The PDK used here is IHP SG13G2 with a modified .lib file: the timing, capacitance and power values were changed, while the .lef, .gds and wire RC files are unchanged. All results below are for the modified .lib, and differ from what the original PDK gives.

<file path="src/rtl/mc_ctrl_pkg.sv">
// rtl/mc_ctrl_pkg.sv - shared types and encodings for the multicycle MIPS controller
package mc_ctrl_pkg;

   typedef enum logic [3:0] {
      ST_IF,
      ST_ID,
      ST_MEM_ADDR,
      ST_LW_MEM,
      ST_LW_WB,
      ST_SW_MEM,
      ST_R_EX,
      ST_R_WB,
      ST_I_EX,
      ST_I_WB,
      ST_BEQ,
      ST_BNE,
      ST_J,
      ST_JAL,
      ST_JR,
      ST_ILL
   } state_e;

   // Selects how the ALU decoder derives its operation.
   typedef enum logic [1:0] {
      CLS_ADD,
      CLS_SUB,
      CLS_RTYPE,
      CLS_ITYPE
   } alu_cls_e;

   localparam logic [5:0] OP_RTYPE = 6'b000000;
   localparam logic [5:0] OP_LW    = 6'b100011;
   localparam logic [5:0] OP_SW    = 6'b101011;
   localparam logic [5:0] OP_ADDI  = 6'b001000;
   localparam logic [5:0] OP_ANDI  = 6'b001100;
   localparam logic [5:0] OP_ORI   = 6'b001101;
   localparam logic [5:0] OP_SLTI  = 6'b001010;
   localparam logic [5:0] OP_BEQ   = 6'b000100;
   localparam logic [5:0] OP_BNE   = 6'b000101;
   localparam logic [5:0] OP_J     = 6'b000010;
   localparam logic [5:0] OP_JAL   = 6'b000011;

   localparam logic [5:0] FN_ADD = 6'b100000;
   localparam logic [5:0] FN_SUB = 6'b100010;
   localparam logic [5:0] FN_AND = 6'b100100;
   localparam logic [5:0] FN_OR  = 6'b100101;
   localparam logic [5:0] FN_SLT = 6'b101010;
   localparam logic [5:0] FN_JR  = 6'b001000;

   localparam logic [2:0] ALU_ADD = 3'b010;
   localparam logic [2:0] ALU_SUB = 3'b110;
   localparam logic [2:0] ALU_AND = 3'b000;
   localparam logic [2:0] ALU_OR  = 3'b001;
   localparam logic [2:0] ALU_SLT = 3'b111;

   localparam logic [1:0] SRCB_B    = 2'b00;
   localparam logic [1:0] SRCB_FOUR = 2'b01;
   localparam logic [1:0] SRCB_IMM  = 2'b10;
   localparam logic [1:0] SRCB_BR   = 2'b11;

   localparam logic [1:0] PCSRC_ALU    = 2'b00;
   localparam logic [1:0] PCSRC_ALUOUT = 2'b01;
   localparam logic [1:0] PCSRC_JUMP   = 2'b10;
   localparam logic [1:0] PCSRC_REG    = 2'b11;

endpackage

</file>
<file path="src/rtl/mc_alu_dec.sv">
// rtl/mc_alu_dec.sv - ALU operation and immediate-extension decoder
module mc_alu_dec
   import mc_ctrl_pkg::*;
#(
   parameter int ALU_W = 3
) (
   input  logic [1:0]       cls_i,
   input  logic [5:0]       opcode_i,
   input  logic [5:0]       func_i,
   output logic [ALU_W-1:0] alu_operation_o,
   output logic             zero_ext_o
);

   logic [2:0] op;

   // Map the requested class to an ALU code; unknown funcs/opcodes fall back to add.
   always_comb begin
      op         = ALU_ADD;
      zero_ext_o = 1'b0;
      case (alu_cls_e'(cls_i))
         CLS_SUB: op = ALU_SUB;
         CLS_RTYPE: begin
            case (func_i)
               FN_SUB:  op = ALU_SUB;
               FN_AND:  op = ALU_AND;
               FN_OR:   op = ALU_OR;
               FN_SLT:  op = ALU_SLT;
               default: op = ALU_ADD;
            endcase
         end
         CLS_ITYPE: begin
            case (opcode_i)
               OP_ANDI: begin op = ALU_AND; zero_ext_o = 1'b1; end
               OP_ORI:  begin op = ALU_OR;  zero_ext_o = 1'b1; end
               OP_SLTI: op = ALU_SLT;
               default: op = ALU_ADD;
            endcase
         end
         default: op = ALU_ADD;
      endcase
   end

   assign alu_operation_o = ALU_W'(op);

endmodule

</file>
<file path="src/rtl/mc_main_ctrl.sv">
// rtl/mc_main_ctrl.sv - multicycle MIPS main FSM with configurable memory latency
module mc_main_ctrl
   import mc_ctrl_pkg::*;
#(
   parameter int MEM_LAT = 1,
   parameter int ALU_W   = 3
) (
   input  logic             clk,
   input  logic             rst,
   input  logic [5:0]       opcode,
   input  logic [5:0]       func,
   output logic             pc_write,
   output logic             pc_write_cond,
   output logic             branch_ne,
   output logic             iord,
   output logic             mem_read,
   output logic             mem_write,
   output logic             ir_write,
   output logic             mem_to_reg,
   output logic             reg_write,
   output logic             reg_dst,
   output logic             link,
   output logic             alu_src_a,
   output logic [1:0]       alu_src_b,
   output logic             zero_ext,
   output logic [1:0]       pc_src,
   output logic [ALU_W-1:0] alu_operation,
   output logic             illegal
);

   localparam int             CW       = $clog2(MEM_LAT + 1);
   localparam logic [CW-1:0]  CNT_LAST = CW'(MEM_LAT - 1);

   state_e        state_q, state_d, state_v;
   logic [CW-1:0] cnt_q, cnt_d;
   logic          store_q, store_d;
   logic          mem_state, cnt_done;
   alu_cls_e      cls;

   assign mem_state = (state_q == ST_IF) || (state_q == ST_LW_MEM) || (state_q == ST_SW_MEM);
   assign cnt_done  = (cnt_q == CNT_LAST);

   // State, wait counter and lw/sw flag registers; reset restarts the fetch from scratch.
   always_ff @(posedge clk) begin
      if (rst) begin
         state_q <= ST_IF;
         cnt_q   <= '0;
         store_q <= 1'b0;
      end else begin
         state_q <= state_d;
         cnt_q   <= cnt_d;
         store_q <= store_d;
      end
   end

   // Next-state: memory states wait for the counter, ID dispatches on opcode/func.
   always_comb begin
      state_d = state_q;
      store_d = store_q;
      cnt_d   = (mem_state && !cnt_done) ? cnt_q + CW'(1) : '0;
      case (state_q)
         ST_IF:       if (cnt_done) state_d = ST_ID;
         ST_ID: begin
            store_d = (opcode == OP_SW);
            case (opcode)
               OP_RTYPE: begin
                  if (func == FN_JR)
                     state_d = ST_JR;
                  else if (func inside {FN_ADD, FN_SUB, FN_AND, FN_OR, FN_SLT})
                     state_d = ST_R_EX;
                  else
                     state_d = ST_ILL;
               end
               OP_LW, OP_SW:                     state_d = ST_MEM_ADDR;
               OP_ADDI, OP_ANDI, OP_ORI, OP_SLTI: state_d = ST_I_EX;
               OP_BEQ:                           state_d = ST_BEQ;
               OP_BNE:                           state_d = ST_BNE;
               OP_J:                             state_d = ST_J;
               OP_JAL:                           state_d = ST_JAL;
               default:                          state_d = ST_ILL;
            endcase
         end
         ST_MEM_ADDR: state_d = store_q ? ST_SW_MEM : ST_LW_MEM;
         ST_LW_MEM:   if (cnt_done) state_d = ST_LW_WB;
         ST_SW_MEM:   if (cnt_done) state_d = ST_IF;
         ST_R_EX:     state_d = ST_R_WB;
         ST_I_EX:     state_d = ST_I_WB;
         default:     state_d = ST_IF;
      endcase
   end

   // Moore outputs; during reset the IF view is shown with every write strobe suppressed.
   always_comb begin
      pc_write      = 1'b0;
      pc_write_cond = 1'b0;
      branch_ne     = 1'b0;
      iord          = 1'b0;
      mem_read      = 1'b0;
      mem_write     = 1'b0;
      ir_write      = 1'b0;
      mem_to_reg    = 1'b0;
      reg_write     = 1'b0;
      reg_dst       = 1'b0;
      link          = 1'b0;
      alu_src_a     = 1'b0;
      alu_src_b     = SRCB_B;
      pc_src        = PCSRC_ALU;
      illegal       = 1'b0;
      cls           = CLS_ADD;
      state_v       = rst ? ST_IF : state_q;
      case (state_v)
         ST_IF: begin
            mem_read  = 1'b1;
            alu_src_b = SRCB_FOUR;
            if (cnt_done) begin
               ir_write = 1'b1;
               pc_write = 1'b1;
            end
         end
         ST_ID:       alu_src_b = SRCB_BR;
         ST_MEM_ADDR: begin alu_src_a = 1'b1; alu_src_b = SRCB_IMM; end
         ST_LW_MEM:   begin mem_read = 1'b1; iord = 1'b1; end
         ST_LW_WB:    begin reg_write = 1'b1; mem_to_reg = 1'b1; end
         ST_SW_MEM:   begin mem_write = 1'b1; iord = 1'b1; end
         ST_R_EX:     begin alu_src_a = 1'b1; cls = CLS_RTYPE; end
         ST_R_WB:     begin reg_write = 1'b1; reg_dst = 1'b1; end
         ST_I_EX:     begin alu_src_a = 1'b1; alu_src_b = SRCB_IMM; cls = CLS_ITYPE; end
         ST_I_WB:     begin reg_write = 1'b1; cls = CLS_ITYPE; end
         ST_BEQ, ST_BNE: begin
            alu_src_a     = 1'b1;
            cls           = CLS_SUB;
            pc_write_cond = 1'b1;
            pc_src        = PCSRC_ALUOUT;
            branch_ne     = (state_v == ST_BNE);
         end
         ST_J:        begin pc_write = 1'b1; pc_src = PCSRC_JUMP; end
         ST_JAL:      begin pc_write = 1'b1; pc_src = PCSRC_JUMP; link = 1'b1; reg_write = 1'b1; end
         ST_JR:       begin pc_write = 1'b1; pc_src = PCSRC_REG; end
         ST_ILL:      illegal = 1'b1;
         default:     ;
      endcase
      if (rst) begin
         pc_write      = 1'b0;
         pc_write_cond = 1'b0;
         ir_write      = 1'b0;
         reg_write     = 1'b0;
         mem_write     = 1'b0;
      end
   end

   mc_alu_dec #(.ALU_W(ALU_W)) u_alu_dec (
      .cls_i           (cls),
      .opcode_i        (opcode),
      .func_i          (func),
      .alu_operation_o (alu_operation),
      .zero_ext_o      (zero_ext)
   );

endmodule

</file>
<file path="config.mk">
export PLATFORM = ihp-sg13g2
export DESIGN_NAME = mc_main_ctrl
export DESIGN_NICKNAME = d
export VERILOG_FILES = /design/src/rtl/mc_ctrl_pkg.sv /design/src/rtl/mc_alu_dec.sv /design/src/rtl/mc_main_ctrl.sv
export SDC_FILE = /design/constraint.sdc
export NUM_CORES = 1
export LEC_CHECK = 0
export ABC_AREA = 1
export BUFFER_PORTS_ARGS = -buffer_cell sg13g2_buf_2
export CAP_MARGIN = 20
export CORE_AREA = 20 20 83 86
export CTS_BUF_LIST = sg13g2_buf_8
export DETAILED_ROUTE_END_ITERATION = 10
export DIE_AREA = 0 0 103 106
export GPL_TIMING_DRIVEN = 1
export LIB_FILES = /design/modified/sg13g2_stdcell_typ_1p20V_25C.lib
export PLACE_DENSITY = 0.69
export SKIP_LAST_GASP = 1
export SLEW_MARGIN = 20
export SYNTH_ARGS = -nofsm -noshare
export SYNTH_HDL_FRONTEND = slang
export SYNTH_HIERARCHICAL = 1
export SYNTH_SLANG_ARGS = --single-unit
</file>
<file path="constraint.sdc">
create_clock -name clk -period 1.5 [get_ports clk]
set_input_delay 0.075 -clock clk [delete_from_list [all_inputs] [get_ports clk]]
set_output_delay 0.075 -clock clk [all_outputs]
set_load 0.1 [all_outputs]
</file>
<file path="ihp-sg13g2_excerpts/config.mk">
# Some lines of ihp-sg13g2/config.mk
# The design's config.mk overrides what is set with ?=.
export DONT_USE_CELLS += \
sg13g2_lgcp_1 \
sg13g2_sighold \
sg13g2_slgcp_1 \
sg13g2_dfrbp_2
export IO_PLACER_V ?= Metal2
export IO_PLACER_H ?= Metal3
export CORE_MARGIN ?= 17.5
export PLACE_DENSITY ?= 0.65
export MIN_ROUTING_LAYER    ?= Metal2
export MAX_ROUTING_LAYER    ?= Metal5
</file>
<file path="ihp-sg13g2_excerpts/tech.lef">
# Some lines of ihp-sg13g2/lef/sg13g2_tech.lef
LAYER Metal2
  TYPE ROUTING ;
  DIRECTION VERTICAL ;
  PITCH 0.48 ;
  WIDTH 0.20 ;
END Metal2
LAYER Metal3
  TYPE ROUTING ;
  DIRECTION HORIZONTAL ;
  PITCH 0.42 ;
  WIDTH 0.20 ;
END Metal3
LAYER Metal4
  TYPE ROUTING ;
  DIRECTION VERTICAL ;
  PITCH 0.48 ;
  WIDTH 0.20 ;
END Metal4
LAYER Metal5
  TYPE ROUTING ;
  DIRECTION HORIZONTAL ;
  PITCH 0.42 ;
  WIDTH 0.20 ;
END Metal5
# Some lines of ihp-sg13g2/lef/sg13g2_stdcell.lef
SITE CoreSite
  CLASS CORE ;
  SIZE 0.48 BY 3.78 ;
END CoreSite
</file>
<file path="ihp-sg13g2_excerpts/setRC.tcl">
# Some lines of ihp-sg13g2/setRC.tcl
# Resistance in kohm and capacitance in pF, per um of wire. Final timing uses extracted values instead.
set_layer_rc -layer Metal2 -resistance 2.53519E-03 -capacitance 1.69121E-04
set_layer_rc -layer Metal3 -resistance 1.54329E-03 -capacitance 1.82832E-04
set_layer_rc -layer Metal4 -resistance 6.31424E-04 -capacitance 1.66454E-04
set_layer_rc -layer Metal5 -resistance 6.84051E-04 -capacitance 8.57431E-05
set_wire_rc -signal -resistance 2.07259E-03 -capacitance 1.73072E-04
set_wire_rc -clock -resistance 2.48603E-03 -capacitance 1.44812E-04
</file>
<file path="ihp-sg13g2_excerpts/modified/cells.lib">
/* modified .lib: these are not the original PDK's values */
/* An excerpt, not the whole library; the values are the modified ones that the flow read. It holds,
   for a selection of cell families, the type with the most instances after synthesis (run 1). It
   also covers part of the worst setup path after synthesis (run 1). Some of that path's arcs have
   their delay table, with only the index points near the path's slews and loads. The other tables
   are samples, cut to their first index points. Everything else is left out. */
/* /design/modified/sg13g2_stdcell_typ_1p20V_25C.lib (modified) */
library (sg13g2_stdcell_typ_1p20V_25C) {
  delay_model : table_lookup;
  capacitive_load_unit (1,pf);
  leakage_power_unit : "1pW";
  time_unit : "1ns";
  voltage_unit : "1V";
  input_threshold_pct_fall : 50;
  input_threshold_pct_rise : 50;
  nom_voltage : 1.2;
  output_threshold_pct_fall : 50;
  output_threshold_pct_rise : 50;
  slew_lower_threshold_pct_fall : 20;
  slew_lower_threshold_pct_rise : 20;
  slew_upper_threshold_pct_fall : 80;
  slew_upper_threshold_pct_rise : 80;
  power_lut_template (POWER_7x7ds1) {
    variable_1 : input_transition_time;
    variable_2 : total_output_net_capacitance;
  }
  lu_table_template (TIMING_DELAY_7x7ds1) {
    variable_1 : input_net_transition;
    variable_2 : total_output_net_capacitance;
  }
  power_lut_template (passive_POWER_7x1ds1) {
    variable_1 : input_transition_time;
  }
  cell (sg13g2_a21oi_1) {
    area : 9.072;
    cell_leakage_power : 62.9624;
    pin (Y) {
      direction : "output";
      function : "!((A1*A2)+B1)";
      timing () {
        related_pin : "A1";
        timing_sense : negative_unate;
        timing_type : combinational;
        cell_rise (TIMING_DELAY_7x7ds1) {
          index_1 ("0.0186, 0.0966, 0.174");
          index_2 ("0.001, 0.0234, 0.039");
          values ( \
            "0.0370591, 0.141175, 0.212301", \
            "0.0573918, 0.166818, 0.238279", \
            "0.0685219, 0.188377, 0.260747" \
          );
        }
      }
    }
    pin (A1) {
      direction : "input";
      capacitance : 0.00232072;
    }
    pin (A2) {
      direction : "input";
      capacitance : 0.00234811;
    }
    pin (B1) {
      direction : "input";
      capacitance : 0.00221628;
    }
  }
  cell (sg13g2_buf_16) {
    area : 45.36;
    cell_leakage_power : 1399.24;
    pin (X) {
      direction : "output";
      function : "A";
      timing () {
        related_pin : "A";
        timing_sense : positive_unate;
        timing_type : combinational;
        cell_fall (TIMING_DELAY_7x7ds1) {
          index_1 ("0.0186, 0.0966");
          index_2 ("0.001, 0.3744");
          values ( \
            "0.0599668, 0.123082", \
            "0.0951491, 0.159494" \
          );
        }
      }
    }
    pin (A) {
      direction : "input";
      capacitance : 0.0117644;
    }
  }
  cell (sg13g2_dfrbpq_1) {
    area : 48.9888;
    cell_leakage_power : 255.258;
    pin (Q) {
      direction : "output";
      function : "IQ";
      timing () {
        related_pin : "CLK";
        timing_sense : non_unate;
        timing_type : rising_edge;
        cell_fall (TIMING_DELAY_7x7ds1) {
          index_1 ("0.0186, 0.0966");
          index_2 ("0.001, 0.0234");
          values ( \
            "0.115714, 0.156838", \
            "0.143921, 0.18514" \
          );
        }
      }
    }
    pin (CLK) {
      direction : "input";
      capacitance : 0.00265889;
      internal_power () {
        rise_power (passive_POWER_7x1ds1) {
          index_1 ("0.0186, 0.0966, 0.174");
          values ( \
            "0.0106049, 0.0102341, 0.0102594" \
          );
        }
      }
    }
    pin (D) {
      direction : "input";
      capacitance : 0.00136284;
    }
    pin (RESET_B) {
      direction : "input";
      capacitance : 0.00488319;
    }
    ff (IQ,IQN) {
      clear : "RESET_B'";
      clocked_on : "CLK";
      next_state : "D";
    }
  }
  cell (sg13g2_inv_1) {
    area : 5.4432;
    cell_leakage_power : 35.9118;
    pin (Y) {
      direction : "output";
      function : "!(A)";
      timing () {
        related_pin : "A";
        timing_sense : negative_unate;
        timing_type : combinational;
        cell_rise (TIMING_DELAY_7x7ds1) {
          index_1 ("0.0186, 0.0966");
          index_2 ("0.001, 0.0234");
          values ( \
            "0.0197421, 0.081501", \
            "0.0382401, 0.122284" \
          );
        }
      }
    }
    pin (A) {
      direction : "input";
      capacitance : 0.00278143;
    }
  }
  cell (sg13g2_nand2_1) {
    area : 7.2576;
    cell_leakage_power : 44.6851;
    pin (Y) {
      direction : "output";
      function : "!(A*B)";
      internal_power () {
        related_pin : "B";
        rise_power (POWER_7x7ds1) {
          index_1 ("0.0186, 0.0966, 0.174");
          index_2 ("0.001, 0.0234, 0.039");
          values ( \
            "0.00164961, 0.00177438, 0.00175351", \
            "0.0015206, 0.00165926, 0.00166365", \
            "0.00161898, 0.00160711, 0.00163849" \
          );
        }
      }
    }
    pin (A) {
      direction : "input";
      capacitance : 0.00277049;
    }
    pin (B) {
      direction : "input";
      capacitance : 0.002859;
    }
  }
  cell (sg13g2_nand2_2) {
    area : 10.8864;
    pin (Y) {
      direction : "output";
      function : "!(A*B)";
      timing () {
        related_pin : "B";
        timing_sense : negative_unate;
        timing_type : combinational;
        cell_fall (TIMING_DELAY_7x7ds1) {
          index_1 ("0.0186, 0.0966");
          index_2 ("0.001, 0.0468, 0.078");
          values ( \
            "0.0238133, 0.0945613, 0.141771", \
            "0.0407224, 0.120809, 0.168526" \
          );
        }
      }
    }
    pin (A) {
      direction : "input";
      capacitance : 0.00536796;
    }
    pin (B) {
      direction : "input";
      capacitance : 0.0054846;
    }
  }
  cell (sg13g2_nor2_1) {
    area : 7.2576;
    cell_leakage_power : 56.388;
    pin (Y) {
      direction : "output";
      function : "!(A+B)";
      internal_power () {
        related_pin : "B";
        rise_power (POWER_7x7ds1) {
          index_1 ("0.0186, 0.0966");
          index_2 ("0.001, 0.0234, 0.039");
          values ( \
            "0.00193233, 0.00229375, 0.00229592", \
            "0.00186016, 0.00207464, 0.00210536" \
          );
        }
      }
    }
    pin (A) {
      direction : "input";
      capacitance : 0.00249336;
    }
    pin (B) {
      direction : "input";
      capacitance : 0.00239363;
    }
  }
  cell (sg13g2_nor2_2) {
    area : 10.8864;
    pin (Y) {
      direction : "output";
      function : "!(A+B)";
      timing () {
        related_pin : "B";
        timing_sense : negative_unate;
        timing_type : combinational;
        cell_rise (TIMING_DELAY_7x7ds1) {
          index_1 ("0.0186, 0.0966");
          index_2 ("0.001, 0.0234");
          values ( \
            "0.0257805, 0.0824333", \
            "0.0428155, 0.110591" \
          );
        }
      }
    }
    pin (A) {
      direction : "input";
      capacitance : 0.00475872;
    }
    pin (B) {
      direction : "input";
      capacitance : 0.00459554;
    }
  }
  cell (sg13g2_nor3_1) {
    area : 9.072;
    pin (Y) {
      direction : "output";
      function : "!(A+B+C)";
      timing () {
        related_pin : "C";
        timing_sense : negative_unate;
        timing_type : combinational;
        cell_rise (TIMING_DELAY_7x7ds1) {
          index_1 ("0.0186, 0.0966");
          index_2 ("0.0648, 0.108, 0.18");
          values ( \
            "0.513004, 0.82618, 1.34854", \
            "0.538379, 0.852759, 1.3744" \
          );
        }
      }
    }
    pin (A) {
      direction : "input";
      capacitance : 0.002469;
    }
    pin (B) {
      direction : "input";
      capacitance : 0.00247825;
    }
    pin (C) {
      direction : "input";
      capacitance : 0.00237698;
    }
  }
  cell (sg13g2_o21ai_1) {
    area : 9.072;
    cell_leakage_power : 88.648;
    pin (Y) {
      direction : "output";
      function : "!((A1+A2)*B1)";
      timing () {
        related_pin : "A1";
        timing_sense : negative_unate;
        timing_type : combinational;
        cell_rise (TIMING_DELAY_7x7ds1) {
          index_1 ("0.0186, 0.0966");
          index_2 ("0.001, 0.0234");
          values ( \
            "0.0681783, 0.2281", \
            "0.0972553, 0.261153" \
          );
        }
      }
    }
    pin (A1) {
      direction : "input";
      capacitance : 0.00246123;
    }
    pin (A2) {
      direction : "input";
      capacitance : 0.00243864;
    }
    pin (B1) {
      direction : "input";
      capacitance : 0.00234303;
    }
  }
  cell (sg13g2_or2_1) {
    area : 9.072;
    cell_leakage_power : 87.3202;
    pin (X) {
      direction : "output";
      function : "(A+B)";
      timing () {
        related_pin : "B";
        timing_sense : positive_unate;
        timing_type : combinational;
        cell_rise (TIMING_DELAY_7x7ds1) {
          index_1 ("0.3294, 0.6408, 1.263, 2.5074");
          index_2 ("0.0648, 0.108");
          values ( \
            "0.248223, 0.339994", \
            "0.284738, 0.37611", \
            "0.334476, 0.425914", \
            "0.403902, 0.496139" \
          );
        }
      }
    }
    pin (A) {
      direction : "input";
      capacitance : 0.00190094;
    }
    pin (B) {
      direction : "input";
      capacitance : 0.00176878;
    }
  }
  cell (sg13g2_tiehi) {
    area : 7.2576;
    cell_leakage_power : 60.3887;
    pin (L_HI) {
      direction : "output";
      function : "1";
    }
  }
}
</file>
Results with the modified .lib:
### The excerpt's cells in the synthesized netlist (run 1)

Cells by type:

| library cell | number | area of all instances (um^2) |
|---|---|---|
| nand2_1 | 39 | 283.0 |
| inv_1 | 27 | 147.0 |
| nor2_1 | 21 | 152.4 |
| nor2_2 | 12 | 130.6 |
| o21ai_1 | 8 | 72.6 |
| nand2_2 | 7 | 76.2 |
| dfrbpq_1 | 6 | 293.9 |
| a21oi_1 | 6 | 54.4 |
| nor3_1 | 4 | 36.3 |
| buf_16 | 1 | 45.4 |
| or2_1 | 1 | 9.1 |
| tiehi | 1 | 7.3 |
| other types (15) | 39 | 419.0 |
| all cells | 172 | 1727.2 |

### Worst setup path after synthesis (run 1), arc by arc

Ideal clock, no wire load.

| start of the path | value |
|---|---|
| kind | reg2out |
| launch clock arrival | 0.0000 ns |

Arc by arc:

| library cell | pins | transitions | input transition (ns) | load capacitance (pF) | cell delay (ns) |
|---|---|---|---|---|---|
| dfrbpq_1 | CLK -> Q | rise -> fall | 0.0000 | 0.0116 | 0.1284 |
| buf_16 | A -> X | fall -> fall | 0.0336 | 0.0251 | 0.0708 |
| nor2_2 | B -> Y | fall -> rise | 0.0202 | 0.0140 | 0.0590 |
| nand2_2 | B -> Y | rise -> fall | 0.0633 | 0.0078 | 0.0448 |
| nor3_1 | C -> Y | fall -> rise | 0.0317 | 0.1018 | 0.7857 |
| or2_1 | B -> X | rise -> rise | 1.0526 | 0.1000 | 0.3921 |

| end of the path | value |
|---|---|
| arrival | 1.4809 ns |
| required time | 1.4250 ns |
| setup slack | -0.0559 ns |

Results with the modified .lib:
==> results of run 1 <==
-- final timing paths --
check / from / endpoint / cells after the start
max: state_q[3] / alu_operation[0] / 10
min: rst / state_q[3] / 2
max reg2reg: state_q[2] / state_q[0] / 7
min reg2reg: cnt_q / state_q[1] / 2
-- worst max-delay path: cells and delay by family (launching register included) --
kind	cells	cell delay, ns
buffers and inverters	1	0.19
AND/OR/NAND/NOR	8	0.42
flip-flops	1	0.17
AO/OA/AOI/OAI	1	0.19
-- sequential cells by signal, summed over array words and instances (netlist names) --
register  flops
store_q       1
state_q       4
cnt_q         1
-- cells in the mapped netlist, drive strengths merged --
master,instances
nand2,46
inv,33
nor2,33
nand3,13
a21oi,8
o21ai,8
nor3,7
dfrbpq,6
nor2b,4
a22oi,3
buf,2
nand4,2
a21o,1
nand2b,1
nand3b,1
nor4,1
or2,1
tiehi,1
tielo,1
-- layer usage --
layer | GRT usage (%) | share of wire [%] | wire length, um
Metal5 | 0 | 0 | 0
Metal4 | 0 | 2.9 | 112
Metal3 | 7.74 | 44 | 1700
Metal2 | 14.4 | 53 | 2050
-- stage by stage --
stage	hold WS, ns	worst slack, ns	area (um^2)	std cells	total power [mW]
finish	0.0932	0.340	2100	213	1.26
global route	0.0999	0.209	2100	213	1.34
CTS	0.0919	0.333	2100	213	1.26
detailed placement	0.209	0.458	2030	210	1.13
global placement	0.208	0.496	2030	210	1.12
floorplan	0.159	0.202	1770	177	1.00
-- cells by family (layout without fill, tap and decap cells) --
logic type      Yosys count  in the layout  share of synthesized area, %
flops                     6              6                          17.0
simple gates            109            109                          55.8
compound gates           20             20                          11.7
other cells               2              7                         0.840
buf+inv                  35             71                          14.7
-- where the power goes --
part           switching (mW)  total (mW)  internal (mW)
Clock                  0.0408       0.133         0.0922
Combinational           0.631       0.787          0.156
Sequential             0.0497       0.339          0.289
Total                   0.721        1.26          0.537
-- cell usage in the layout (no fill, tap or decap) --
cell type | synthesis | routed
nand2_1 | 39 | 39
buf_2 | 0 | 34
inv_1 | 27 | 27
nor2_1 | 21 | 21
nand3_1 | 13 | 13
nor2_2 | 12 | 12
o21ai_1 | 8 | 8
nand2_2 | 7 | 7
a21oi_1 | 6 | 6
dfrbpq_1 | 6 | 6
tiehi | 1 | 6
inv_2 | 5 | 5
nor3_2 | 3 | 4
a22oi_1 | 3 | 3
nor3_1 | 4 | 3
buf_8 | 0 | 3
nor2b_2 | 2 | 2
nor2b_1 | 2 | 2
nand4_1 | 2 | 2
a21oi_2 | 2 | 2
a21o_1 | 1 | 1
or2_1 | 1 | 1
nand2b_1 | 1 | 1
tielo | 1 | 1
buf_1 | 0 | 1
nand3b_1 | 1 | 1
inv_4 | 1 | 1
nor4_2 | 1 | 1
-- final cells by class --
type,count,area [um^2]
fill,251,1680
multi-input combinational,129,1170
timing repair buffer,35,316
sequential,6,294
inverter,33,194
clock buffer,3,70.8
tie,7,50.8
==> impl_results.md, run 1 <==
* Run status: finished, final reports clean
* Slowest cell on crit path: o21ai_1
* First-pass iteration count of the detailed router at 4
* Share of layout cells above drive strength 1 at around 33%
* # diodes at 0
* Synthesized cell area at 1730 um^2
* Synthesized netlist cell count at 172
* Peak fanout along the critical path at 5
* DRT iter0 DRCs at 37
* I/O pin cnt at 35
* Req. time, crit path at approximately 1.4 ns
* Vias at 1,114
* Yosys top cell area share at 17.0%
* Pins over their fanout limit at 0
* Area delta synth->final at 21.4%
* Number of vias per cell at ~5.2
* F_max at between 800 and 900 MHz
* Placer Congestion at roughly 0.54
* Final period utilization at 77.3%
* Initial antenna violation count at 0
* CTS Buf Count at 3
* Final HPWL DP at 3340 um
* R2R Setup Slk at 0.81 ns
* Endpoints failing hold at 0
* Wire per inst at 18.1 um
* Gr usage total at ~5.3%
* PostCTS Resize Cnt at 0
* First-pass GRT wire length at about 6500 um
* VDD IR max at between 4 and 5 mV
* PortBufs at 34
* CTS tree: done
* Register area share after synthesis at 17.0%
* Max_cap viols at 0
* Hold buffers post-CTS at 0
* Worst slew margin at 91.5%
* N_taps at 0
* Final core utilization at 55.6%
* Setup TNS Final at 0 ns
* Largest net degree at the start of global routing at 9
* Yosys top cell by area: dfrbpq_1
* CTS max path bufs at 2
* Gr ovfl total at 0
* Netlist cell types at 27
* Max H-tree Level at 1
* Syn_area_per_cell at about 10 um^2
* Site row count at 16
* Clk Latency, worst-skew pair at between 0.1 and 0.15 ns
* Top cells by area, synth: dfrbpq_1 17%, nand2_1 16%, nor2_1 8.8%
* Die area at about 11,000 um^2
* Clock root buffer: buf_8
* DRC Markers at 0
* CTS Sinks at 6
* Post-layout net count at about 230
* Chip height at ~110 um
* Worst Tran Pin Value at around 0.21 ns
* Yosys reg bits at 6
* DIE WIDTH at 103 um
* RSZ-0062 raised after global routing: no
* Total Wirelength at between 3000 and 4000 um
* Core footprint at approximately 3800 um^2
* Worst setup EP type: primary output
* Final Max Slew Viols at 0
* Vias in the first global route at 1,149
* Worst hold path class: input pin to register
* Clock transition at path regs at 0.02 ns
* Final setup viols at 0
* Max stage delay on crit path at between 0.15 and 0.2 ns
* ANT nets after route at 0
* Crit Path Class: register to primary output
* Initial Utilization at a little under half
* PD cells at 600 nW/um^2
* P_leak at between 100 and 150 nW
* Post-CTS setup buffer count at 0
* Fin Clk Skew at 0.00100 ns
* Critical Path, Cell by Cell: nor2b_2, nand2_2, o21ai_1, nand2_2, nor2_1, nand2_1, nor2b_2, nor2_1, nand2_1, buf_2
* Final min period at between 1 and 1.5 ns
* Worst EP arrival at approximately 1.1 ns
* Synth warnings at 4
* Startpoint Class: register
No activity file was read; power rests on OpenSTA's default activity.
==> run 2, diff against run 1 <==
Settings changed: ABC_AREA 1 to 0.
Clock period 1.5 ns to 1.1 ns, I/O delays scaled along.
Results with the modified .lib:
==> run 2 against run 1 <==
- final area is 2.4% higher
- clock skew is essentially flat
- sequential cell count unchanged
- setup slack got worse by 0.28 ns
- sequential power is 12% higher
- critical path type unchanged
==> impl_results.md, run 2 <==
* Run status: finished, final reports clean (unchanged)
* Post-CTS setup buffer count at 0 (unchanged)
* N_taps at 0 (unchanged)
* RR Startpoint: state_q[1] (was state_q[2])
* Vias at 1,248 (was 1,114)
* Grt Metal2 use at 16.6% (was 14.4%)
* Global routing's busiest layer: Metal2 (unchanged)
* Chip height at 106 um (unchanged)
* Clock root buffer: buf_8 (unchanged)
* CTS Sinks at 6 (unchanged)
* Metal4 global-route usage at 0% (unchanged)
* I/O pin cnt at 35 (unchanged)
* Synth warnings at 4 (unchanged)
* CTS tree: done (unchanged)
* Total Wirelength at 4450 um (was 3860 um)
* Yosys top cell by area: dfrbpq_1 (unchanged)
* Final Max Slew Viols at 0 (unchanged)
* F_max at between 900 and 1000 MHz
* Die area at 10,900 um^2 (unchanged)
* Area delta synth->final at 25.4% (was 21.4%)
* Min-delay src: opcode[3] (was rst)
* Most frequent cells in the layout: 29 x buf_2, 20 x nor2_1, 18 x nor3_1 (was 39 x nand2_1, 34 x buf_2, 27 x inv_1)
* CP startpoint: state_q[2] (was state_q[3])
* PortBufs at 34 (unchanged)
* Metal3 Use GR at 7.93% (was 7.74%)
* Reg2reg end: state_q[1] (was state_q[0])
* Worst r2r path cells at 6 (was 7)
* RSZ-0062 raised after global routing: yes (was no)
* Number of vias per cell at 6.21 (was 5.23)
* Part of the power in registers at 24.0% (was 26.9%)
* Synthesized netlist cell count at 158 (was 172)
* VDD IR max at 9.26 mV (was 4.11 mV)
* Pins over their fanout limit at 0 (unchanged)
* Site row count at 16 (unchanged)
* Final std cells w/o fill at 201 (was 213)
* Endpoints failing hold at 0 (unchanged)
* Vias in the first global route at 1,226 (was 1,149)
* Netlist cell types at 28 (was 27)
* Register area share after synthesis at 17.2% (was 17.0%)
* Pwr Total at 1.58 mW (was 1.26 mW)
* Final min period at 1.04 ns
* Sw Share at 53.1% (was 57.3%)
* DP Cell Count at 198 (was 210)
* NetSw at 0.840 mW (was 0.721 mW)
* Simple-gate share of the synthesized area at 46.8% (was 55.8%)
* Peak fanout along the critical path at 5 (unchanged)
* First-pass iteration count of the detailed router at 4 (unchanged)
* Share of layout cells above drive strength 1 at 21.4% (was 33.3%)
* First-pass GRT wire length at 7210 um (was 6510 um)
* Compound-Gate Fraction of Synth Area at 20.6% (was 11.7%)
* Placed cell area at 2030 um^2 (about the same)
* Top cells by area, synth: dfrbpq_1 17%, nor3_1 9.5%, nor2_1 8.5% (was dfrbpq_1 17%, nand2_1 16%, nor2_1 8.8%)
* Combinational Power Share at 64.4% (was 62.5%)
* Initial Utilization at 45.4% (was 45.8%)
* Initial antenna violation count at 0 (unchanged)
* Final setup viols at 0 (unchanged)
* Sink of the worst hold path: store_q (was state_q[3])
* Hold-critical path depth at 3 (was 2)
* Clock power frac at 11.6% (was 10.6%)
* DRT iter0 DRCs at 75 (was 37)
* Int Power at 0.741 mW (was 0.537 mW)
* Gr ovfl total at 0 (unchanged)
* Multi-input logic area at 1240 um^2 (was 1170 um^2)
* Gr usage total at 5.80% (was 5.29%)
* Slowest cell on crit path: dfrbpq_1 (was o21ai_1)
* Synthesized cell area at 1710 um^2 (was 1730 um^2)
* Mux cell area share after synthesis at 1.06% (was 0%)
* Crit Path Class: register to primary output (unchanged)
* Worst EP arrival at 0.98 ns (was 1.08 ns)
* Design area at 2150 um^2 (was 2100 um^2)
* P_leak at 102 nW (was 106 nW)
* Most common cell after layout, fill and taps aside: buf_2 (was nand2_1)
* Main combinational cell family by area after synthesis: simple AND/OR/NAND/NOR gates (unchanged)
* Worst slew margin at 91.7% (was 91.5%)
* Clk Latency, worst-skew pair at 0.11 ns (about the same)
* Final HPWL DP at 3620 um (was 3340 um)
* Critical Path, Cell by Cell: inv_1, nor2_1, a22oi_1, nor2_1, nand2_1, nor3_1, o21ai_1, o21ai_1, buf_8 (was nor2b_2, nand2_2, o21ai_1, nand2_2, nor2_1, nand2_1, nor2b_2, nor2_1, nand2_1, buf_2)
* Wire per inst at 22.1 um (was 18.1 um)
* Critical path depth at 9 (was 10)
* Top FF cell, synth: dfrbpq_1 (unchanged)
* Largest net degree at the start of global routing at 9 (unchanged)
* Startpoint Class: register (unchanged)
* Clock transition at path regs at 0.02 ns (about the same)
* Final period utilization at between 90% and 100%
* Most common cell in the netlist: nor2_1 (was nand2_1)
* Worst hold path class: input pin to register (unchanged)
* Max FFs per register at 4 (unchanged)
* Max stage delay on crit path at 0.15 ns (was 0.19 ns)
* Syn_area_per_cell at 10.8 um^2 (was 10.0 um^2)
* CTS max path bufs at 2 (unchanged)
* Yosys top cell area share at 17.2% (was 17.0%)
* Yosys reg bits at 6 (unchanged)
* Hold WS at 0.136 ns (was 0.0932 ns)
* Placer Congestion at 0.533 (was 0.538)
* Max_cap viols at 0 (unchanged)
* Fillers at 254 (was 251)
* Most frequent cells after synthesis: 20 x nor2_1, 18 x nor3_1, 14 x o21ai_1 (was 39 x nand2_1, 27 x inv_1, 21 x nor2_1)
* R2R Setup Slk at 0.16 ns (was 0.81 ns)
* # diodes at 0 (unchanged)
* Top reg by flops: state_q (unchanged)
* ANT nets after route at 0 (unchanged)
* Post-layout net count at 217 (was 229)
* Worst Tran Pin Value at 0.209 ns (was 0.214 ns)
* Worst setup EP type: primary output (unchanged)
* PD cells at 736 nW/um^2 (was 600 nW/um^2)
* Seq. cell area at 294 um^2 (unchanged)
* DRC Markers at 0 (unchanged)
* DIE WIDTH at 103 um (unchanged)
* Core footprint at 3770 um^2 (unchanged)
* Xor and xnor fraction of the mapped netlist area at 2.54% (was 0%)
* CTS Buf Count at 3 (unchanged)
* Worst path top cell family by delay: simple AND/OR/NAND/NOR gates (unchanged)
* Largest regs: state_q: 4 flops, cnt_q: 1 flops, store_q: 1 flops (unchanged)
* Fin Clk Skew at 0.00146 ns (was 0.00100 ns)
* Req. time, crit path at 1.04 ns (was 1.42 ns)
* Max H-tree Level at 1 (unchanged)
* Crit path buf inv count at 2 (was 1)
==> run 2: logic make-up after synthesis <==
| family | after synthesis |
|---|---|
| simple gates | 91 |
| xor+xnor | 3 |
| buf+inv | 20 |
| flops | 6 |
| other cells | 2 |
| compound gates | 35 |
| mux | 1 |
==> run 2: tightest hold or removal path: stages <==
cell and delay [ns]:
buf_2 0.08, nand3_1 0.04, a21oi_1 0.04
==> run 2: power by group through the flow <==
stage | combinational (mW) | clock, mW | sequential, mW
global route | 1.11 | 0.198 | 0.383
floorplan | 0.889 | 0 | 0.365
global placement | 0.993 | 0 | 0.380
detailed placement | 0.997 | 0 | 0.380
finish | 1.02 | 0.183 | 0.380
CTS | 1.01 | 0.187 | 0.378
==> run 2: what timing repair did <==
action,in CTS,in global routing
resized for setup,0,7
hold endpoints to repair,0,0
hold buffers,0,0
endpoints found under the setup margin,0,5
==> run 2: worst max path at each step <==
stage	slack, ns	endpoint
2_1_floorplan	-0.32	alu_operation[0]
3_3_place_gp	0.16	state_q[1]
3_5_place_dp	0.13	alu_operation[0]
4_1_cts	0.004	alu_operation[0]
5_1_grt	-0.02	alu_operation[0]
6_report	0.06	alu_operation[0]
==> run 2: final cells by class <==
type,count,share of cell area [%]
Clock buffer,3,3.29
Timing Repair Buffer,45,20.2
Inverter,10,2.70
Sequential cell,6,13.7
Tie cell,7,2.36
Multi-Input combinational cell,130,57.8
==> run 2: per-layer routing <==
| metal | wire length, um | vias up |
|---|---|---|
| Metal3 | 1890 | 53 |
| Metal4 | 274 | 0 |
| Metal1 | - | 631 |
| Metal5 | 0 | - |
| Metal2 | 2280 | 564 |
==> run 2: through the flow <==
step	setup TNS [ns]	utilization, %	setup WS, ns
6_report	0	56.9	0.0630
2_1_floorplan	-1.20	-	-0.316
3_3_place_gp	0	53.8	0.163
4_1_cts	0	55.7	0.00444
5_1_grt	-0.0244	56.9	-0.0244
3_5_place_dp	0	53.8	0.134
==> run 3, diff against run 2 <==
Settings changed: PLACE_DENSITY 0.69 to 0.79.
Clock period 1.1 ns to 0.8 ns, I/O delays scaled along.
Results with the modified .lib:
==> run 3 against run 2 <==
- the run now ends with negative setup slack unresolved
- register-to-register slack worse by 0.26 ns
- sequential share of layout area decreased by 3.5 points
- first-iteration DRC count grew to 2.5 times the previous value
- clock-buffer cell count did not move
- worst hold slack got worse by 0.021 ns
- clock skew decreased by 0.00052 ns
- non-clock buffer count increased by 28
- power rose by 78%
- die area did not move
- critical endpoint unchanged
- largest cell class unchanged
==> impl_results.md, run 3 (synthesis gave the netlist of run 2 again) <==
* Run status: finished, violations left (was finished, final reports clean)
* Failing checks: negative setup slack
* Hold-critical path depth at 3 (unchanged)
* Final min period at 0.947 ns
* Worst hold path class: input pin to register (unchanged)
* R2R Setup Slk at -0.10 ns (was 0.16 ns)
* VDD IR max at 5.93 mV (was 9.26 mV)
* Largest net degree at the start of global routing at 9 (unchanged)
* Clk Latency, worst-skew pair at 0.11 ns (about the same)
* Area delta synth->final at 71.8% (was 25.4%)
* Total Wirelength at 5600 um (was 4450 um)
* Min-delay src: opcode[3] (unchanged)
* First-pass iteration count of the detailed router at 4 (unchanged)
* Placed cell area at 2200 um^2 (was 2030 um^2)
* # diodes at 0 (unchanged)
* CTS tree: done (unchanged)
* Pwr Total at 2.81 mW (was 1.58 mW)
* DIE WIDTH at 103 um (unchanged)
* CTS max path bufs at 2 (unchanged)
* Chip height at 106 um (unchanged)
* Max_cap viols at 0 (unchanged)
* Die area at 10,900 um^2 (unchanged)
* DP Cell Count at 218 (was 198)
* Max stage delay on crit path at 0.14 ns (was 0.15 ns)
* F_max at ~1100 MHz
* Final setup viols at 18 (was 0)
* Most frequent cells in the layout: 29 x buf_8, 25 x buf_1, 19 x buf_2 (was 29 x buf_2, 20 x nor2_1, 18 x nor3_1)
* PortBufs at 34 (unchanged)
* Clock transition at path regs at 0.02 ns (about the same)
* Max FFs per register at 4 (unchanged)
* Fin Clk Skew at 0.000945 ns (was 0.00146 ns)
* Crit path buf inv count at 3 (was 2)
* Clock root buffer: buf_8 (unchanged)
* N_taps at 0 (unchanged)
* Worst EP arrival at 0.91 ns (was 0.98 ns)
* P_leak at 77.7 nW (was 102 nW)
* Placer Congestion at 0.590 (was 0.533)
* Worst path top cell family by delay: buffers and inverters (was simple AND/OR/NAND/NOR gates)
* Reg2reg end: state_q[1] (unchanged)
* Pre-CTS setup slack at -0.0930 ns (was 0.134 ns)
* Initial antenna violation count at 0 (unchanged)
* Endpoints failing hold at 0 (unchanged)
* Hold WS at 0.116 ns (was 0.136 ns)
* Largest regs: state_q: 4 flops, cnt_q: 1 flops, store_q: 1 flops (unchanged)
* Crit Path Class: register to primary output (unchanged)
* Final core utilization at 78.0% (was 56.9%)
* I/O pin cnt at 35 (unchanged)
* DRC Markers at 0 (unchanged)
* Pins over their fanout limit at 0 (unchanged)
* RSZ-0062 raised after global routing: yes (unchanged)
* DRT iter0 DRCs at 190 (was 75)
* CTS Sinks at 6 (unchanged)
* Worst r2r path cells at 6 (unchanged)
* ANT nets after route at 0 (unchanged)
* Wire per inst at 24.4 um (was 22.1 um)
* Vias at 1,475 (was 1,248)
* Initial Utilization at 45.4% (unchanged)
* PD cells at 956 nW/um^2 (was 736 nW/um^2)
* Final WS setup at -0.147 ns (was 0.0630 ns)
* Worst setup EP type: primary output (unchanged)
* Final HPWL DP at 3900 um (was 3620 um)
* CTS Buf Count at 3 (unchanged)
* Req. time, crit path at 0.76 ns (was 1.04 ns)
* Post-layout net count at 245 (was 217)
* Gr ovfl total at 0 (unchanged)
* Vias in the first global route at 1,346 (was 1,226)
* Worst slew margin at 93.3% (was 91.7%)
* Slowest cell on crit path: dfrbpq_2 (was dfrbpq_1)
* Design area at 2940 um^2 (was 2150 um^2)
* Final period utilization at 118%
* Final Max Slew Viols at 0 (unchanged)
* Number of vias per cell at 6.41 (was 6.21)
* Top reg by flops: state_q (unchanged)
* Worst Tran Pin Value at 0.167 ns (was 0.209 ns)
* Setup TNS Final at -1.18 ns (was 0 ns)
* Sink of the worst hold path: store_q (unchanged)
* Share of layout cells above drive strength 1 at 39.1% (was 21.4%)
* First-pass GRT wire length at 8340 um (was 7210 um)
* Startpoint Class: register (unchanged)
* Final std cells w/o fill at 230 (was 201)
* Critical Path, Cell by Cell: inv_2, buf_8, a22oi_1, nor2_2, and2_1, nand3_1, o21ai_1, buf_8 (was inv_1, nor2_1, a22oi_1, nor2_1, nand2_1, nor3_1, o21ai_1, o21ai_1, buf_8)
* Peak fanout along the critical path at 2 (was 5)
* RR Startpoint: state_q[1] (unchanged)
* Site row count at 16 (unchanged)
* Most common cell after layout, fill and taps aside: buf_8 (was buf_2)
* Most frequent CP cell: buf_8
* Core footprint at 3770 um^2 (unchanged)
* Gr usage total at 6.85% (was 5.80%)
* Max H-tree Level at 1 (unchanged)
[run 3: cell types whose count changed in the layout (fill, tap and decap cells not counted), moves of 5 or more]
cell,before,now
nor3_1,18,10
buf_2,29,19
buf_1,11,25
nand2_1,10,5
nor2_1,20,11
nor3_2,0,8
nand2_2,0,5
buf_8,5,29
nor2_2,0,9
[run 3: worst max path at each step]
stage                     startpoint          endpoint  slack (ns)  cells after the start
after floorplan           state_q[3]  alu_operation[0]       -0.60                      8
after global placement    state_q[2]  alu_operation[0]       -0.06                      8
after detailed placement  state_q[1]        state_q[2]       -0.09                      7
after CTS                 state_q[2]  alu_operation[0]       -0.11                      8
after global routing      state_q[2]  alu_operation[0]       -0.22                      8
final                     state_q[1]  alu_operation[0]       -0.15                      8
[run 3: power by group]
group / switching (mW) / internal (mW)
Sequential: 0.0374 / 0.489
Clock: 0.0920 / 0.177
Combinational: 1.29 / 0.732
Total: 1.42 / 1.40
[run 3: worst reg2reg max path: cells and delay by family (launching register included)]
kind / cells / stage delay (ns)
xor gates and xnor gates: 1 / 0.20
AOI/OAI and AO/OA: 3 / 0.25
and+or+nand+nor: 1 / 0.08
DFF: 1 / 0.14
buffers and inverters: 1 / 0.12
[run 3: what timing repair did]
item | CTS | global route
endpoints found under the setup margin | 24 | 25
pin swaps | 5 | 6
hold buffers | 0 | 0
gates resized for setup | 61 | 29
setup buffers | 3 | 6
[run 3: final cells by class]
cell class / instances / area (um^2)
Sequential cell: 6 / 299
Inverter: 10 / 61.7
Tie cell: 7 / 50.8
Timing Repair Buffer: 73 / 1070
Multi-Input combinational cell: 130 / 1380
Clock inverter: 1 / 5.44
Clock buffer: 3 / 70.8
Fill cell: 160 / 831
[run 3: routing by layer]
metal	vias to the layer above	GRT usage [%]	wire length [um]
Metal1	688	-	-
Metal2	679	19.4	2680
Metal3	108	9.51	2270
Metal4	0	0	659
Metal5	-	0	0
